**config.mk**
```make
export PLATFORM = asap7
export DESIGN_NAME = id_ex_stage_flat
export DESIGN_NICKNAME = d
export VERILOG_FILES = /design/src/rtl/id_ex_stage_pkg.sv /design/src/rtl/id_ex_stage_if.sv /design/src/rtl/id_ex_stage_hazard_detect.sv /design/src/rtl/id_ex_stage.sv /design/src/flat_wrapper.sv
export SDC_FILE = /design/constraint.sdc
export NUM_CORES = 1
export LEC_CHECK = 0
export BUFFER_PORTS_ARGS = -buffer_cell BUFx2_ASAP7_75t_R
export CORE_UTILIZATION = 51
export CORNER = BC
export CTS_CLUSTER_SIZE = 12
export DETAILED_ROUTE_END_ITERATION = 12
export PLACE_DENSITY = 0.82
export REMOVE_ABC_BUFFERS = 1
export SETUP_SLACK_MARGIN = 10.0
export SLEW_MARGIN = 40
export SYNTH_ARGS = -nofsm -noshare
export SYNTH_HDL_FRONTEND = slang
export SYNTH_SLANG_ARGS = --single-unit
```
**constraint.sdc**
```tcl
# times in ps, capacitances in fF
create_clock -name clk -period 640 [get_ports clk]
set_input_delay 192 -clock clk [delete_from_list [all_inputs] [get_ports clk]]
set_output_delay 192 -clock clk [all_outputs]
set_load 2 [all_outputs]
```
**src/rtl/id_ex_stage_pkg.sv**
```systemverilog
// Shared definitions for the ID/EX pipeline stage: instruction type codes,
// bubble constants and operand-usage helpers.
package id_ex_stage_pkg;

  // Instruction type codes; R-type is the all-zero default.
  typedef enum logic [2:0] {
    R_TYPE     = 3'd0,
    IMM_I_TYPE = 3'd1,
    IMM_S_TYPE = 3'd2,
    IMM_B_TYPE = 3'd3,
    IMM_U_TYPE = 3'd4,
    IMM_J_TYPE = 3'd5
  } instr_type_e;

  // Control bits carried through the stage.
  typedef struct packed {
    logic valid;
    logic rd_write;
    logic mem_read;
    logic mem_write;
    logic jump;
  } ctrl_t;

  // Bubble contents: no control, register indices that never match a forward.
  localparam ctrl_t      BUBBLE_CTRL = '0;
  localparam logic [4:0] BUBBLE_REG  = 5'd0;
  localparam logic [2:0] BUBBLE_TYPE = 3'd0;

  // U and J formats carry no rs1 operand.
  function automatic logic type_uses_rs1(input logic [2:0] t);
    return !((t == IMM_U_TYPE) || (t == IMM_J_TYPE));
  endfunction

  // I, U and J formats carry no rs2 operand.
  function automatic logic type_uses_rs2(input logic [2:0] t);
    return !((t == IMM_I_TYPE) || (t == IMM_U_TYPE) || (t == IMM_J_TYPE));
  endfunction

endpackage

```
**src/rtl/id_ex_stage_if.sv**
```systemverilog
// Bus between the decode side, the ID/EX register and the execute side.
interface id_ex_stage_if #(
  parameter int XLEN = 32
);
  logic            id_valid;
  logic [XLEN-1:0] id_pc, id_rs1_data, id_rs2_data, id_imm;
  logic [4:0]      id_rs1, id_rs2, id_rd;
  logic [2:0]      id_instr_type;
  logic            id_rd_write, id_mem_read, id_mem_write, id_jump;
  logic            flush_in, hold_in;

  logic            ex_valid;
  logic [XLEN-1:0] ex_pc, ex_rs1_data, ex_rs2_data, ex_imm;
  logic [4:0]      ex_rs1, ex_rs2, ex_rd;
  logic [2:0]      ex_instr_type;
  logic            ex_rd_write, ex_mem_read, ex_mem_write, ex_jump;
  logic            stall_out;

  // Upstream driver: supplies the decoded instruction and pipeline controls.
  modport master (
    output id_valid, id_pc, id_rs1_data, id_rs2_data, id_imm, id_rs1, id_rs2,
           id_rd, id_instr_type, id_rd_write, id_mem_read, id_mem_write, id_jump,
           flush_in, hold_in,
    input  ex_valid, ex_pc, ex_rs1_data, ex_rs2_data, ex_imm, ex_rs1, ex_rs2,
           ex_rd, ex_instr_type, ex_rd_write, ex_mem_read, ex_mem_write, ex_jump,
           stall_out
  );

  // The stage register itself.
  modport slave (
    input  id_valid, id_pc, id_rs1_data, id_rs2_data, id_imm, id_rs1, id_rs2,
           id_rd, id_instr_type, id_rd_write, id_mem_read, id_mem_write, id_jump,
           flush_in, hold_in,
    output ex_valid, ex_pc, ex_rs1_data, ex_rs2_data, ex_imm, ex_rs1, ex_rs2,
           ex_rd, ex_instr_type, ex_rd_write, ex_mem_read, ex_mem_write, ex_jump,
           stall_out
  );
endinterface

```
**src/rtl/id_ex_stage_hazard_detect.sv**
```systemverilog
// Combinational load-use hazard detection between the EX load and the ID instruction.
module id_ex_stage_hazard_detect
  import id_ex_stage_pkg::*;
(
  input  logic       ex_valid,
  input  logic       ex_mem_read,
  input  logic [4:0] ex_rd,
  input  logic       id_valid,
  input  logic [4:0] id_rs1,
  input  logic [4:0] id_rs2,
  input  logic [2:0] id_instr_type,
  output logic       uses_rs1,
  output logic       uses_rs2,
  output logic       lu
);
  // A load into x0 never creates a dependency.
  always_comb begin
    uses_rs1 = type_uses_rs1(id_instr_type);
    uses_rs2 = type_uses_rs2(id_instr_type);
    lu = ex_valid && ex_mem_read && (ex_rd != 5'd0) && id_valid &&
         ((uses_rs1 && (ex_rd == id_rs1)) || (uses_rs2 && (ex_rd == id_rs2)));
  end
endmodule

```
**src/rtl/id_ex_stage.sv**
```systemverilog
// ID/EX pipeline register with load-use stall, flush bubbles, hold and
// saturating bubble counters.
module id_ex_stage
  import id_ex_stage_pkg::*;
#(
  parameter int XLEN  = 32,
  parameter int CNT_W = 16
) (
  input  logic             clk,
  input  logic             rst,
  id_ex_stage_if.slave     bus,
  output logic [CNT_W-1:0] load_use_cnt,
  output logic [CNT_W-1:0] flush_cnt
);
  localparam logic [CNT_W-1:0] CNT_ONE = {{(CNT_W-1){1'b0}}, 1'b1};

  ctrl_t            ctrl_q, ctrl_d;
  logic [XLEN-1:0]  pc_q, pc_d, rs1_data_q, rs1_data_d, rs2_data_q, rs2_data_d, imm_q, imm_d;
  logic [4:0]       rs1_q, rs1_d, rs2_q, rs2_d, rd_q, rd_d;
  logic [2:0]       type_q, type_d;
  logic [CNT_W-1:0] lu_cnt_q, lu_cnt_d, fl_cnt_q, fl_cnt_d;
  logic             lu, uses_rs1, uses_rs2;

  id_ex_stage_hazard_detect u_hazard (
    .ex_valid      (ctrl_q.valid),
    .ex_mem_read   (ctrl_q.mem_read),
    .ex_rd         (rd_q),
    .id_valid      (bus.id_valid),
    .id_rs1        (bus.id_rs1),
    .id_rs2        (bus.id_rs2),
    .id_instr_type (bus.id_instr_type),
    .uses_rs1      (uses_rs1),
    .uses_rs2      (uses_rs2),
    .lu            (lu)
  );

  // A flush or hold overrides the stall: the ID instruction is discarded or frozen anyway.
  assign bus.stall_out = lu && !bus.flush_in && !bus.hold_in;

  // Next-state selection: hold > flush bubble > load-use bubble > pass-through.
  always_comb begin
    ctrl_d = ctrl_q;  pc_d = pc_q;  rs1_data_d = rs1_data_q;  rs2_data_d = rs2_data_q;
    imm_d = imm_q;    rs1_d = rs1_q; rs2_d = rs2_q;  rd_d = rd_q;  type_d = type_q;
    lu_cnt_d = lu_cnt_q;
    fl_cnt_d = fl_cnt_q;
    if (!bus.hold_in) begin
      if (bus.flush_in || lu) begin
        ctrl_d = BUBBLE_CTRL; pc_d = '0; rs1_data_d = '0; rs2_data_d = '0; imm_d = '0;
        rs1_d = BUBBLE_REG;   rs2_d = BUBBLE_REG; rd_d = BUBBLE_REG; type_d = BUBBLE_TYPE;
        if (bus.flush_in) begin
          if (!(&fl_cnt_q)) fl_cnt_d = fl_cnt_q + CNT_ONE;
        end else begin
          if (!(&lu_cnt_q)) lu_cnt_d = lu_cnt_q + CNT_ONE;
        end
      end else begin
        pc_d = bus.id_pc;  rs1_data_d = bus.id_rs1_data;  rs2_data_d = bus.id_rs2_data;
        imm_d = bus.id_imm; rs1_d = bus.id_rs1; rs2_d = bus.id_rs2; rd_d = bus.id_rd;
        type_d = bus.id_instr_type;
        // An empty ID slot must never leak control into EX.
        ctrl_d.valid     = bus.id_valid;
        ctrl_d.rd_write  = bus.id_valid && bus.id_rd_write;
        ctrl_d.mem_read  = bus.id_valid && bus.id_mem_read;
        ctrl_d.mem_write = bus.id_valid && bus.id_mem_write;
        ctrl_d.jump      = bus.id_valid && bus.id_jump;
      end
    end
  end

  // Stage and counter registers, cleared immediately on reset.
  always_ff @(posedge clk or posedge rst) begin
    if (rst) begin
      ctrl_q <= BUBBLE_CTRL; pc_q <= '0; rs1_data_q <= '0; rs2_data_q <= '0; imm_q <= '0;
      rs1_q <= '0; rs2_q <= '0; rd_q <= '0; type_q <= BUBBLE_TYPE;
      lu_cnt_q <= '0; fl_cnt_q <= '0;
    end else begin
      ctrl_q <= ctrl_d; pc_q <= pc_d; rs1_data_q <= rs1_data_d; rs2_data_q <= rs2_data_d;
      imm_q <= imm_d; rs1_q <= rs1_d; rs2_q <= rs2_d; rd_q <= rd_d; type_q <= type_d;
      lu_cnt_q <= lu_cnt_d; fl_cnt_q <= fl_cnt_d;
    end
  end

  assign bus.ex_valid      = ctrl_q.valid;
  assign bus.ex_rd_write   = ctrl_q.rd_write;
  assign bus.ex_mem_read   = ctrl_q.mem_read;
  assign bus.ex_mem_write  = ctrl_q.mem_write;
  assign bus.ex_jump       = ctrl_q.jump;
  assign bus.ex_pc         = pc_q;
  assign bus.ex_rs1_data   = rs1_data_q;
  assign bus.ex_rs2_data   = rs2_data_q;
  assign bus.ex_imm        = imm_q;
  assign bus.ex_rs1        = rs1_q;
  assign bus.ex_rs2        = rs2_q;
  assign bus.ex_rd         = rd_q;
  assign bus.ex_instr_type = type_q;
  assign load_use_cnt      = lu_cnt_q;
  assign flush_cnt         = fl_cnt_q;
endmodule

```
**src/flat_wrapper.sv**
```systemverilog
// flat-port wrapper written by rule: the top's interface ports become plain ports
module id_ex_stage_flat import id_ex_stage_pkg::*;
#(
  parameter int XLEN  = 32,
  parameter int CNT_W = 16
)
  (clk, rst, load_use_cnt, flush_cnt, bus_id_valid, bus_id_pc, bus_id_rs1_data, bus_id_rs2_data, bus_id_imm, bus_id_rs1, bus_id_rs2, bus_id_rd, bus_id_instr_type, bus_id_rd_write, bus_id_mem_read, bus_id_mem_write, bus_id_jump, bus_flush_in, bus_hold_in, bus_ex_valid, bus_ex_pc, bus_ex_rs1_data, bus_ex_rs2_data, bus_ex_imm, bus_ex_rs1, bus_ex_rs2, bus_ex_rd, bus_ex_instr_type, bus_ex_rd_write, bus_ex_mem_read, bus_ex_mem_write, bus_ex_jump, bus_stall_out);
  id_ex_stage_if #(.XLEN(XLEN)) bus_i ();
  input  logic clk;
  input  logic rst;
  output logic [CNT_W-1:0] load_use_cnt;
  output logic [CNT_W-1:0] flush_cnt;
  input wire logic [$bits(bus_i.id_valid)-1:0] bus_id_valid;
  input wire logic [$bits(bus_i.id_pc)-1:0] bus_id_pc;
  input wire logic [$bits(bus_i.id_rs1_data)-1:0] bus_id_rs1_data;
  input wire logic [$bits(bus_i.id_rs2_data)-1:0] bus_id_rs2_data;
  input wire logic [$bits(bus_i.id_imm)-1:0] bus_id_imm;
  input wire logic [$bits(bus_i.id_rs1)-1:0] bus_id_rs1;
  input wire logic [$bits(bus_i.id_rs2)-1:0] bus_id_rs2;
  input wire logic [$bits(bus_i.id_rd)-1:0] bus_id_rd;
  input wire logic [$bits(bus_i.id_instr_type)-1:0] bus_id_instr_type;
  input wire logic [$bits(bus_i.id_rd_write)-1:0] bus_id_rd_write;
  input wire logic [$bits(bus_i.id_mem_read)-1:0] bus_id_mem_read;
  input wire logic [$bits(bus_i.id_mem_write)-1:0] bus_id_mem_write;
  input wire logic [$bits(bus_i.id_jump)-1:0] bus_id_jump;
  input wire logic [$bits(bus_i.flush_in)-1:0] bus_flush_in;
  input wire logic [$bits(bus_i.hold_in)-1:0] bus_hold_in;
  output wire logic [$bits(bus_i.ex_valid)-1:0] bus_ex_valid;
  output wire logic [$bits(bus_i.ex_pc)-1:0] bus_ex_pc;
  output wire logic [$bits(bus_i.ex_rs1_data)-1:0] bus_ex_rs1_data;
  output wire logic [$bits(bus_i.ex_rs2_data)-1:0] bus_ex_rs2_data;
  output wire logic [$bits(bus_i.ex_imm)-1:0] bus_ex_imm;
  output wire logic [$bits(bus_i.ex_rs1)-1:0] bus_ex_rs1;
  output wire logic [$bits(bus_i.ex_rs2)-1:0] bus_ex_rs2;
  output wire logic [$bits(bus_i.ex_rd)-1:0] bus_ex_rd;
  output wire logic [$bits(bus_i.ex_instr_type)-1:0] bus_ex_instr_type;
  output wire logic [$bits(bus_i.ex_rd_write)-1:0] bus_ex_rd_write;
  output wire logic [$bits(bus_i.ex_mem_read)-1:0] bus_ex_mem_read;
  output wire logic [$bits(bus_i.ex_mem_write)-1:0] bus_ex_mem_write;
  output wire logic [$bits(bus_i.ex_jump)-1:0] bus_ex_jump;
  output wire logic [$bits(bus_i.stall_out)-1:0] bus_stall_out;
  assign bus_i.id_valid = bus_id_valid;
  assign bus_i.id_pc = bus_id_pc;
  assign bus_i.id_rs1_data = bus_id_rs1_data;
  assign bus_i.id_rs2_data = bus_id_rs2_data;
  assign bus_i.id_imm = bus_id_imm;
  assign bus_i.id_rs1 = bus_id_rs1;
  assign bus_i.id_rs2 = bus_id_rs2;
  assign bus_i.id_rd = bus_id_rd;
  assign bus_i.id_instr_type = bus_id_instr_type;
  assign bus_i.id_rd_write = bus_id_rd_write;
  assign bus_i.id_mem_read = bus_id_mem_read;
  assign bus_i.id_mem_write = bus_id_mem_write;
  assign bus_i.id_jump = bus_id_jump;
  assign bus_i.flush_in = bus_flush_in;
  assign bus_i.hold_in = bus_hold_in;
  assign bus_ex_valid = bus_i.ex_valid;
  assign bus_ex_pc = bus_i.ex_pc;
  assign bus_ex_rs1_data = bus_i.ex_rs1_data;
  assign bus_ex_rs2_data = bus_i.ex_rs2_data;
  assign bus_ex_imm = bus_i.ex_imm;
  assign bus_ex_rs1 = bus_i.ex_rs1;
  assign bus_ex_rs2 = bus_i.ex_rs2;
  assign bus_ex_rd = bus_i.ex_rd;
  assign bus_ex_instr_type = bus_i.ex_instr_type;
  assign bus_ex_rd_write = bus_i.ex_rd_write;
  assign bus_ex_mem_read = bus_i.ex_mem_read;
  assign bus_ex_mem_write = bus_i.ex_mem_write;
  assign bus_ex_jump = bus_i.ex_jump;
  assign bus_stall_out = bus_i.stall_out;
  id_ex_stage #(.XLEN(XLEN), .CNT_W(CNT_W)) u_core (.clk(clk), .rst(rst), .bus(bus_i), .load_use_cnt(load_use_cnt), .flush_cnt(flush_cnt));
endmodule
```
==> out/metrics.yaml, run 1 <==
synthesis:
  synth_compound_area_frac: 0.171
  synthXorXnorAreaFrac: 0.0437
  synth.avg_cell_area_um2: 0.164
  syn_area_um2: 114
  synth_comb_area_leader: "compound AO/OA/AOI/OAI gates"
  ys_types: 31
  ys_ff_latch: 183
  syn-instance-count: 694
  synth_adder_area_share: 0
  synthSimpleGateAreaFrac: 0.0611
  yosysSeqAreaShare: 0.609
  yosys_warnings: 1
critical_path:
  cpMostUsedCell: "BUFx2"
  endpoint_kind: "primary output"
  cp.required_ps: 448
  crit_buf_inv: 3
  cp.arrival_ps: 331
  worstSetupPathType: "input pin to primary output"
  slowest_delay_ps: 30
  crit_family: "buffers and inverters"
  crit_chain: "BUFx2, XOR2x2, AND5x1, AO21x1, BUFx3, AND2x2, BUFx2"
  cp_max_fo: 18
  critical_path.slowest_cell: "AND5x1"
  startpoint_type: "input pin"
die:
  fp-row-count: 55
  core_area_um2: 221
  die_y_um: 16.9
  die-area_um2: 287
  ios: 339
  initial_utilization: 0.514
  die_w_um: 16.9
cts:
  h-tree-depth: 4
  postCtsSetupBuffers: 0
  cts_buffer_depth: 2
  ctsResizeCount: 0
  path_clk_slew_ps: 17
  clock_latency_ps: 63
  cts_made_buffers: 17
  ctsHoldBuffers: 0
  cts_tree: "built"
  root_buffer: "BUFx4"
  clock_sinks: 183
pwr:
  combPwrFrac: 0.211
  sequentialPowerShare: 0.398
  clkPwrFrac: 0.391
  p_leak_uw: 0.0673
  p_per_area_mw_per_mm2: 6180
  power_switching_uw: 319
  swShare: 0.336
  p_int_uw: 630
  ir_drop_v: 0.00244
layout:
  mostFrequentLayoutCells: "BUFx2 (338), INVx1 (190), DFFASRHQNx1 (183), TIEHIx1 (183), AO32x1 (151)"
  post-route-cell-area_um2: 154
  nNetsFinal: 1342
  synthToLayoutAreaGrowth_pct: 34.9
  drive_gt1_frac: 0.360
  fin_util: 0.694
  final_common_cell: "BUFx2"
  final-seq-area_um2: 69.4
  diodes: 0
  fillCellCount: 1101
  multi_input_area_um2: 31.4
detailed_routing:
  vias_per_cell: 6.91
  drc: 0
  wire_per_inst_um: 2.12
  drt-total-wl_um: 2780
  ant_nets: 0
  drt_iter0_drc: 314
  dr.pass1.iters: 4
  num_vias: 9052
  wl_m3_um: 1290
  wl_m2_um: 818
  wl_m4_um: 500
job:
  maxCapViolCount: 0
placed_design:
  place_congestion: 0.566
  io_buffers: 338
  dpl_cell_area_um2: 146
  dp_hpwl_um: 2030
sta:
  setup_viol: 0
  grt_setup_unrepaired: "no"
  drv_slew: 0
  hold_viol: 0
  worst_pin_slew_ps: 187
  relSlewSlack: 0.415
  fmax_mhz: 1910
  finClkSkew_ps: 4.62
  fin_crit_ps: 523
  timing.hold.ws_ps: 45.7
  period_share: 0.818
global_routing:
  grt_max_degree: 154
  track_usage: 0.115
  overflow: 0
  grt_pass1_wl_um: 4210
  grt_pass1_vias: 8214
hold_path:
  hold_class: "flip-flop to flip-flop"
run_status:
  status: "finished, final reports clean"
[flip-flops by register name, summed over array words and instances (netlist names)]
| signal | cells |
|---|---|
| u_core.bus.ex_rs1 | 5 |
| u_core.bus.ex_rs1_data | 32 |
| u_core.bus.ex_rd_write | 1 |
| u_core.bus.ex_rs2_data | 32 |
| u_core.flush_cnt | 16 |
| u_core.bus.ex_instr_type | 3 |
| u_core.bus.ex_jump | 1 |
| u_core.bus.ex_pc | 32 |
| u_core.bus.ex_imm | 32 |
| u_core.bus.ex_rd | 5 |
| u_core.bus.ex_mem_read | 1 |
| u_core.load_use_cnt | 16 |
| u_core.bus.ex_rs2 | 5 |
| u_core.bus.ex_mem_write | 1 |
| u_core.bus.ex_valid | 1 |
[path summary, 6_finish.rpt]
check / startpoint / to / slack (ps) / cells past startpoint
worst max-delay path: bus_id_rs2[3] / bus_stall_out / 117 / 7
worst min-delay path: u_core.bus.ex_pc[0] / u_core.bus.ex_pc[0] / 46 / 2
worst min register to register: u_core.bus.ex_pc[0] / u_core.bus.ex_pc[0] / 46 / 2
min in group asynchronous: rst / u_core.bus.ex_imm[14] / 138 / 2
worst max register to register: u_core.bus.ex_rd[1] / u_core.bus.ex_pc[7] / 280 / 7
max in group asynchronous: rst / u_core.flush_cnt[1] / 366 / 5
[synth_stat cells (all sizes together)]
library cell,number,area [um^2]
AND4,7,0.714
AND2,6,0.583
XOR2,8,1.28
AND3,2,0.175
OA31,1,0.219
AO21,2,0.175
OAI21,6,0.700
AO32,151,17.6
NOR2,10,0.875
INV,191,8.35
NAND3,1,0.160
OR5,8,0.948
NAND2,5,0.496
OA21,2,0.204
DFFASRHQN,183,69.4
BUF,55,4.69
OR4,7,0.758
OR2,4,0.350
AND5,11,1.28
TIEHI,1,0.0437
OA222,1,0.175
AOI21,1,0.117
XNOR2,23,3.69
AO31,1,0.233
OR3,7,0.612
[cell families (layout without fill, tap and decap cells)]
kind of cell	Yosys count	after routing
buffers and inverters	246	570
AO/OA/AOI/OAI	165	165
XOR/XNOR	31	31
AND/OR/NAND/NOR	68	68
flip-flops	183	183
other	1	183
[metrics by stage]
stage	TNS (ps)	std cells	setup slack, ps	total power [uW]
after floorplan	-48.7	821	-48.7	503
after global placement	0	1276	117	580
after detailed placement	0	1276	117	583
after CTS	0	1308	117	951
after global routing	0	1310	114	975
final	0	1310	117	949
[tightest hold or removal path, cell delays in order (launching register included)]
cell and delay [ps]:
DFFASRHQNx1 39, INVx1 7, AO32x1 13
[per-layer routing]
layer / vias to the layer above / part of all wire / global-route usage
M7: - / 0 / 0
M6: 2 / 0 / 0
M5: 2 / 0.064 / 0.0452
M4: 202 / 0.18 / 0.0661
M3: 889 / 0.46 / 0.213
M2: 4741 / 0.29 / 0.247
M1: 3216 / - / -
[power by group through the flow]
stage / combinational, uW / sequential [uW] / clock (uW)
6_report: 200 / 377 / 371
3_5_place_dp: 198 / 385 / 0
3_3_place_gp: 196 / 384 / 0
4_1_cts: 198 / 378 / 374
2_1_floorplan: 117 / 386 / 0
5_1_grt: 210 / 379 / 387
[area by class of cell]
cell class	count	share of cell area
Tap cell	110	0.0209
Timing Repair Buffer	347	0.170
Multi-Input combinational cell	264	0.205
Tie cell	183	0.0521
Sequential cell	183	0.452
Clock inverter	14	0.0227
Inverter	191	0.0546
Clock buffer	18	0.0235
Note: power is estimated with default switching activity, not from simulation.
==> run 2: changes to the inputs <==
==> constraint.sdc (replaced) <==
# times in ps, capacitances in fF
create_clock -name clk -period 490 [get_ports clk]
set_input_delay 147 -clock clk [delete_from_list [all_inputs] [get_ports clk]]
set_output_delay 147 -clock clk [all_outputs]
set_load 2 [all_outputs]
==> run 2 against run 1 <==
Effect of this change: first-iteration DRC count rose by 30%; sequential share of layout area barely moved; worst setup slack got worse by 40 ps; critical path type unchanged; clock skew fell by 0.52 ps; via count rose by 1.8%; non-clock buffer count rose by 1; combinational power rose by 30%; die area did not move; largest cell class unchanged; cell count barely moved.
==> out/metrics.yaml, run 2 (same netlist as run 1, synthesis figures left out) <==
run_status:
  status: "finished, final reports clean"
cts:
  clock_sinks: 183  # unchanged
  root_buffer: "BUFx4"
  cts_tree: "built"
  cts_buffer_depth: 2  # unchanged
  path_clk_slew_ps: 14  # -3 ps
  ctsHoldBuffers: 0  # unchanged
  h-tree-depth: 4  # unchanged
  ctsResizeCount: 0  # unchanged
  postCtsSetupBuffers: 0  # unchanged
  cts_made_buffers: 17  # unchanged
  clock_latency_ps: 63  # about the same
sta:
  grt_setup_unrepaired: "no"
  timing.hold.ws_ps: 44.5  # -1.27 ps
  relSlewSlack: 0.239  # -0.176
  hold_viol: 0  # unchanged
  period_share: 0.843
  fin_crit_ps: 413
  fin_setup_tns_ps: 0  # unchanged
  worst_pin_slew_ps: 244  # +56.3 ps
  fmax_mhz: 2420
  drv_slew: 0  # unchanged
  finClkSkew_ps: 4.09  # -0.524 ps
  setup_viol: 0  # unchanged
detailed_routing:
  vias_per_cell: 7.03  # +1.7%
  wl_m3_um: 1320  # +2.9%
  wl_m4_um: 468  # -6.4%
  drt_iter0_drc: 409  # +30%
  drt-total-wl_um: 2830  # +1.8%
  dr.pass1.iters: 4  # unchanged
  ant_nets: 0  # unchanged
  num_vias: 9216  # +1.8%
  drc: 0  # unchanged
  wire_per_inst_um: 2.16  # +1.7%
  wl_m2_um: 842  # +2.9%
layout:
  mostFrequentLayoutCells: "BUFx2 (338), INVx1 (190), DFFASRHQNx1 (183), TIEHIx1 (183), AO32x1 (151)"
  diodes: 0  # unchanged
  final_common_cell: "BUFx2"
  drive_gt1_frac: 0.361  # +0.000533
  fillCellCount: 1102  # +0.091%
  fin_cells: 1311  # +0.076%
  nNetsFinal: 1343  # +0.075%
  synthToLayoutAreaGrowth_pct: 34.9  # about the same
critical_path:
  endpoint_kind: "primary output"
  cp.required_ps: 343  # -105 ps
  worstSetupPathType: "input pin to primary output"
  cp.arrival_ps: 266  # -65 ps
  startpoint_type: "input pin"
  cp_max_fo: 16  # -2
pwr:
  sequentialPowerShare: 0.397  # about the same
  clkPwrFrac: 0.394  # +0.003
  power_switching_uw: 421  # +32%
  p_int_uw: 823  # +31%
  combPwrFrac: 0.210  # about the same
  swShare: 0.339  # +0.00245
  p_per_area_mw_per_mm2: 8100  # +31%
  p_leak_uw: 0.0675  # +0.29%
  ir_drop_v: 0.00334  # +37%
global_routing:
  grt_pass1_wl_um: 4330  # +2.9%
  overflow: 0  # unchanged
  grt_max_degree: 154  # unchanged
  track_usage: 0.117  # +0.00280
  grt_pass1_vias: 8454  # +2.9%
placed_design:
  place_congestion: 0.570  # +0.65%
  post-place-cells: 1278  # +0.16%
  dp_hpwl_um: 2050  # +1.4%
  io_buffers: 338  # unchanged
job:
  maxCapViolCount: 0  # unchanged
hold_path:
  hold_class: "flip-flop to flip-flop"
die:
  die_y_um: 16.9  # unchanged
  ios: 339  # unchanged
  fp-row-count: 55  # unchanged
  die_w_um: 16.9  # unchanged
  die-area_um2: 287  # unchanged
  core_area_um2: 221  # unchanged
  initial_utilization: 0.514  # unchanged
==> run 2: changes by cell type in the layout (fill, tap and decap cells not counted), sizes merged <==
| cell | delta |
|---|---|
| BUF | +1 |
==> run 2: final cells by class <==
| class | count | area [um^2] | area share |
|---|---|---|---|
| clock buffers | 18 | 3.60 | 0.0235 |
| multi-input cells | 264 | 31.4 | 0.205 |
| well taps | 110 | 3.21 | 0.0209 |
| inverters | 191 | 8.38 | 0.0546 |
| repair buffers | 348 | 26.0 | 0.170 |
| clock inverters | 14 | 3.53 | 0.0230 |
| flip-flops and latches | 183 | 69.4 | 0.452 |
| tie cells | 183 | 8.00 | 0.0521 |
==> run 2: through the flow <==
stage | area [um^2] | utilization | setup slack, ps | total power (uW)
detailed placement | 146 | 0.660 | 76.6 | 762
floorplan | 117 | - | -109 | 657
CTS | 153 | 0.692 | 76.7 | 1250
global placement | 146 | 0.660 | 77.2 | 758
finish | 154 | 0.694 | 76.8 | 1240
global route | 154 | 0.694 | 73.6 | 1280
==> run 2: worst paths after layout <==
check | from | to | slack, ps | cells after the start
max reg2reg | u_core.bus.ex_rd[1] | u_core.bus.ex_pc[2] | 180 | 7
max in group asynchronous | rst | u_core.bus.ex_imm[12] | 285 | 3
max | bus_hold_in | bus_stall_out | 77 | 6
min reg2reg | u_core.flush_cnt[15] | u_core.flush_cnt[15] | 44 | 1
min in group asynchronous | rst | u_core.flush_cnt[8] | 110 | 2
min | u_core.flush_cnt[15] | u_core.flush_cnt[15] | 44 | 1
==> run 2: metal layers <==
| layer | part of all wire | global-route usage | vias up |
|---|---|---|---|
| M7 | 0 | 0 | - |
| M4 | 0.17 | 0.0621 | 204 |
| M5 | 0.070 | 0.0520 | 0 |
| M1 | - | - | 3218 |
| M3 | 0.47 | 0.218 | 925 |
| M2 | 0.30 | 0.254 | 4869 |
| M6 | 0 | 0 | 0 |
==> run 2: power groups by stage <==
stage,clock [uW],combinational [uW],sequential (uW)
after CTS,492,259,494
after global placement,0,256,502
final,490,261,493
after floorplan,0,153,504
after detailed placement,0,259,503
after global routing,510,273,495
==> run 2: worst max-delay path: stages <==
cell,delay [ps]
BUFx2,15
NOR2x2,13
AND5x1,31
BUFx3,23
AND2x2,19
BUFx2,14
==> run 3: changes to the inputs <==
--- a/config.mk
+++ b/config.mk
@@ -5,12 +5,13 @@
 export SDC_FILE = /design/constraint.sdc
 export NUM_CORES = 1
 export LEC_CHECK = 0
+export ABC_AREA = 1
 export BUFFER_PORTS_ARGS = -buffer_cell BUFx2_ASAP7_75t_R
-export CORE_UTILIZATION = 51
+export CORE_UTILIZATION = 53
 export CORNER = BC
 export CTS_CLUSTER_SIZE = 12
 export DETAILED_ROUTE_END_ITERATION = 12
-export PLACE_DENSITY = 0.82
+export PLACE_DENSITY = 0.83
 export REMOVE_ABC_BUFFERS = 1
 export SETUP_SLACK_MARGIN = 10.0
 export SLEW_MARGIN = 40
==> constraint.sdc (replaced) <==
# times in ps, capacitances in fF
create_clock -name clk -period 390 [get_ports clk]
set_input_delay 117 -clock clk [delete_from_list [all_inputs] [get_ports clk]]
set_output_delay 117 -clock clk [all_outputs]
set_load 2 [all_outputs]
==> run 3 against run 2 <==
Effect of this change: wire length is 8.9% higher; first-iteration DRC count is 45% lower; area after synthesis is 17% higher; register-to-register slack worse by 57 ps; sequential power is 32% higher; global-route usage hardly changed; critical path type is now flip-flop to primary output; largest power group unchanged.
==> out/metrics.yaml, run 3 <==
pwr:
  ir_drop_v: 0.00419  # +25%
  clkPwrFrac: 0.358  # -0.036
  power_switching_uw: 603  # +43%
  p_per_area_mw_per_mm2: 9720  # +20%
  sequentialPowerShare: 0.386  # -0.011
  combPwrFrac: 0.256  # +0.046
  swShare: 0.358  # +0.0196
  p_int_uw: 1080  # +31%
  p_leak_uw: 0.0720  # +6.7%
synthesis:
  ys_ff_latch: 183  # unchanged
  yosys_warnings: 1  # unchanged
  yosysSeqAreaShare: 0.522  # -0.0872
  yosys.area.top_type_share: 0.522  # -0.0872
  ys_types: 28  # -9.7%
  ys.flop_type: "DFFASRHQNx1"
  yosysMostFrequentCell: "INVx1"
  synth_area_leaders: "DFFASRHQNx1 (52%), OAI22x1 (16%), INVx1 (11%)"
  synthTopCellsByCount: "INVx1 (335), DFFASRHQNx1 (183), OAI22x1 (150), OAI21x1 (46), XOR2x2 (30)"
  syn_area_um2: 133  # +17%
  synth.avg_cell_area_um2: 0.148  # -10%
  synth_top_cell_by_area: "DFFASRHQNx1"
  async_reset_ff_frac: 1.00  # unchanged
  syn-instance-count: 900  # +30%
die:
  fp-row-count: 58  # +5.5%
  die_y_um: 17.8  # +5.3%
  core_area_um2: 247  # +12%
  ios: 339  # unchanged
  die-area_um2: 318  # +11%
  initial_utilization: 0.538  # +0.0236
  die_w_um: 17.8  # +5.3%
sta:
  drv_slew: 0  # unchanged
  hold_viol: 0  # unchanged
  relSlewSlack: 0.408  # +0.169
  fin_setup_tns_ps: 0  # unchanged
  worst_pin_slew_ps: 189  # -54.2 ps
  finClkSkew_ps: 4.80  # +0.701 ps
  fin_crit_ps: 370
  period_share: 0.948
  setup_viol: 0  # unchanged
  fmax_mhz: 2700
  grt_setup_unrepaired: "no"
critical_path:
  crit_buf_inv: 1  # -2
  cp.arrival_ps: 253  # -13 ps
  crit_family: "flip-flops"
  regToRegStartpoint: "u_core.bus.ex_rd[4]"
  endpoint_kind: "primary output"
  critical_path_depth: 6  # unchanged
  r2r_slack_ps: 123  # -57 ps
  startpoint_type: "flip-flop"
  worstSetupPathType: "flip-flop to primary output"
  slowest_delay_ps: 65  # +34 ps
  r2r_end: "u_core.bus.ex_imm[19]"
  r2r_cells: 7  # unchanged
  critical_path.slowest_cell: "DFFASRHQNx1"
  cp_max_fo: 6  # -10
  cp.required_ps: 273  # -70 ps
  crit_chain: "XOR2x2, NAND3x1, NOR2x1, OAI21x1, NOR2x2, BUFx2"
layout:
  final_common_cell: "BUFx2"
  nNetsFinal: 1572  # +17%
  multi_input_area_um2: 44.0  # +40%
  fillCellCount: 1280  # +16%
  mostFrequentLayoutCells: "BUFx2 (338), INVx1 (333), DFFASRHQNx1 (183), TIEHIx1 (183), OAI22x1 (150)"
  fin_cells: 1546  # +18%
  diodes: 0  # unchanged
  synthToLayoutAreaGrowth_pct: 30.4
  final-seq-area_um2: 69.4  # unchanged
  fin_util: 0.701  # +0.00748
  drive_gt1_frac: 0.319  # -0.0417
job:
  maxCapViolCount: 0  # unchanged
cts:
  cts_tree: "built"
  path_clk_slew_ps: 15  # about the same
  ctsHoldBuffers: 0  # unchanged
  clock_sinks: 183  # unchanged
  h-tree-depth: 4  # unchanged
  root_buffer: "BUFx4"
  clock_latency_ps: 63  # about the same
  cts_buffer_depth: 2  # unchanged
  cts_made_buffers: 17  # unchanged
detailed_routing:
  drt-total-wl_um: 3080  # +8.9%
  drc: 0  # unchanged
  num_vias: 9758  # +5.9%
  ant_nets: 0  # unchanged
  wire_per_inst_um: 1.99  # -7.7%
  drt_iter0_drc: 225  # -45%
  dr.pass1.iters: 4  # unchanged
  vias_per_cell: 6.31  # -10%
placed_design:
  place_congestion: 0.578  # +1.4%
  io_buffers: 338  # unchanged
  dp_hpwl_um: 2390  # +17%
  post-place-cells: 1511  # +18%
global_routing:
  grt_pass1_wl_um: 4830  # +12%
  overflow: 0  # unchanged
  grt_pass1_vias: 9264  # +9.6%
  track_usage: 0.118  # +0.000323
  grt_max_degree: 51  # -67%
hold_path:
  hold_end: "u_core.bus.ex_imm[9]"
  hp-start: "u_core.bus.ex_imm[9]"
  hold_depth: 1  # unchanged
  hold_class: "flip-flop to flip-flop"
run_status:
  status: "finished, final reports clean"
==> run 3: metrics by stage <==
stage / area [um^2] / hold slack, ps / power (uW) / worst slack (ps)
3_5_place_dp: 167 / 38.2 / 1090 / 25.9
6_report: 173 / 38.3 / 1680 / 20.1
2_1_floorplan: 137 / 37.0 / 992 / -352
3_3_place_gp: 166 / 37.9 / 1080 / 28.1
5_1_grt: 173 / 39.3 / 1730 / 10.2
4_1_cts: 173 / 38.5 / 1690 / 13.2
==> run 3: area by class of cell <==
class,count,share of cell area
Tie cell,183,0.0462
Clock inverter,12,0.0109
Sequential cell,183,0.401
Tap cell,116,0.0195
Timing Repair Buffer,356,0.158
Clock buffer,20,0.0228
Inverter,344,0.0881
Multi-Input combinational cell,332,0.254
==> run 3: power by group through the flow <==
| stage | clock [uW] | sequential (uW) | combinational, uW |
|---|---|---|---|
| after floorplan | 0 | 660 | 332 |
| after global placement | 0 | 662 | 423 |
| after detailed placement | 0 | 662 | 428 |
| after CTS | 606 | 652 | 429 |
| after global routing | 629 | 654 | 451 |
| final | 602 | 651 | 430 |
==> run 3: worst register-to-register path: stages, from the launching register on <==
cell and delay, ps:
DFFASRHQNx1 65, XOR2x2 36, NAND3x1 17, NOR2x1 12
OAI21x1 24, NAND2x2 25, BUFx6f 36, OAI22x1 36
==> run 3: kinds of logic after synthesis <==
group	share of synthesized area
xor+xnor	0.0436
buf+inv	0.147
simple gates	0.0724
compound gates	0.215
flops	0.522
other cells	0.000329
==> run 3: routing by layer <==
layer	wire (um)	vias to the layer above	track usage
M4	496	198	0.0745
M3	1380	786	0.212
M5	205	6	0.0495
M1	-	3553	-
M7	0	-	0
M2	1000	5209	0.254
M6	0	6	0
==> run 3: how the worst max path moves through the flow <==
| stage | startpoint | to | slack (ps) |
|---|---|---|---|
| CTS | u_core.bus.ex_rd[0] | bus_stall_out | 13 |
| floorplan | bus_hold_in | u_core.flush_cnt[5] | -352 |
| global placement | bus_id_instr_type[1] | bus_stall_out | 28 |
| global route | u_core.bus.ex_rd[4] | bus_stall_out | 10 |
| finish | u_core.bus.ex_rd[4] | bus_stall_out | 20 |
| detailed placement | bus_id_instr_type[1] | bus_stall_out | 26 |
==> run 3: repair_timing <==
item | CTS | global route
gates resized for setup | 0 | 0
setup buffers | 0 | 3
endpoints found under the setup margin | 0 | 1
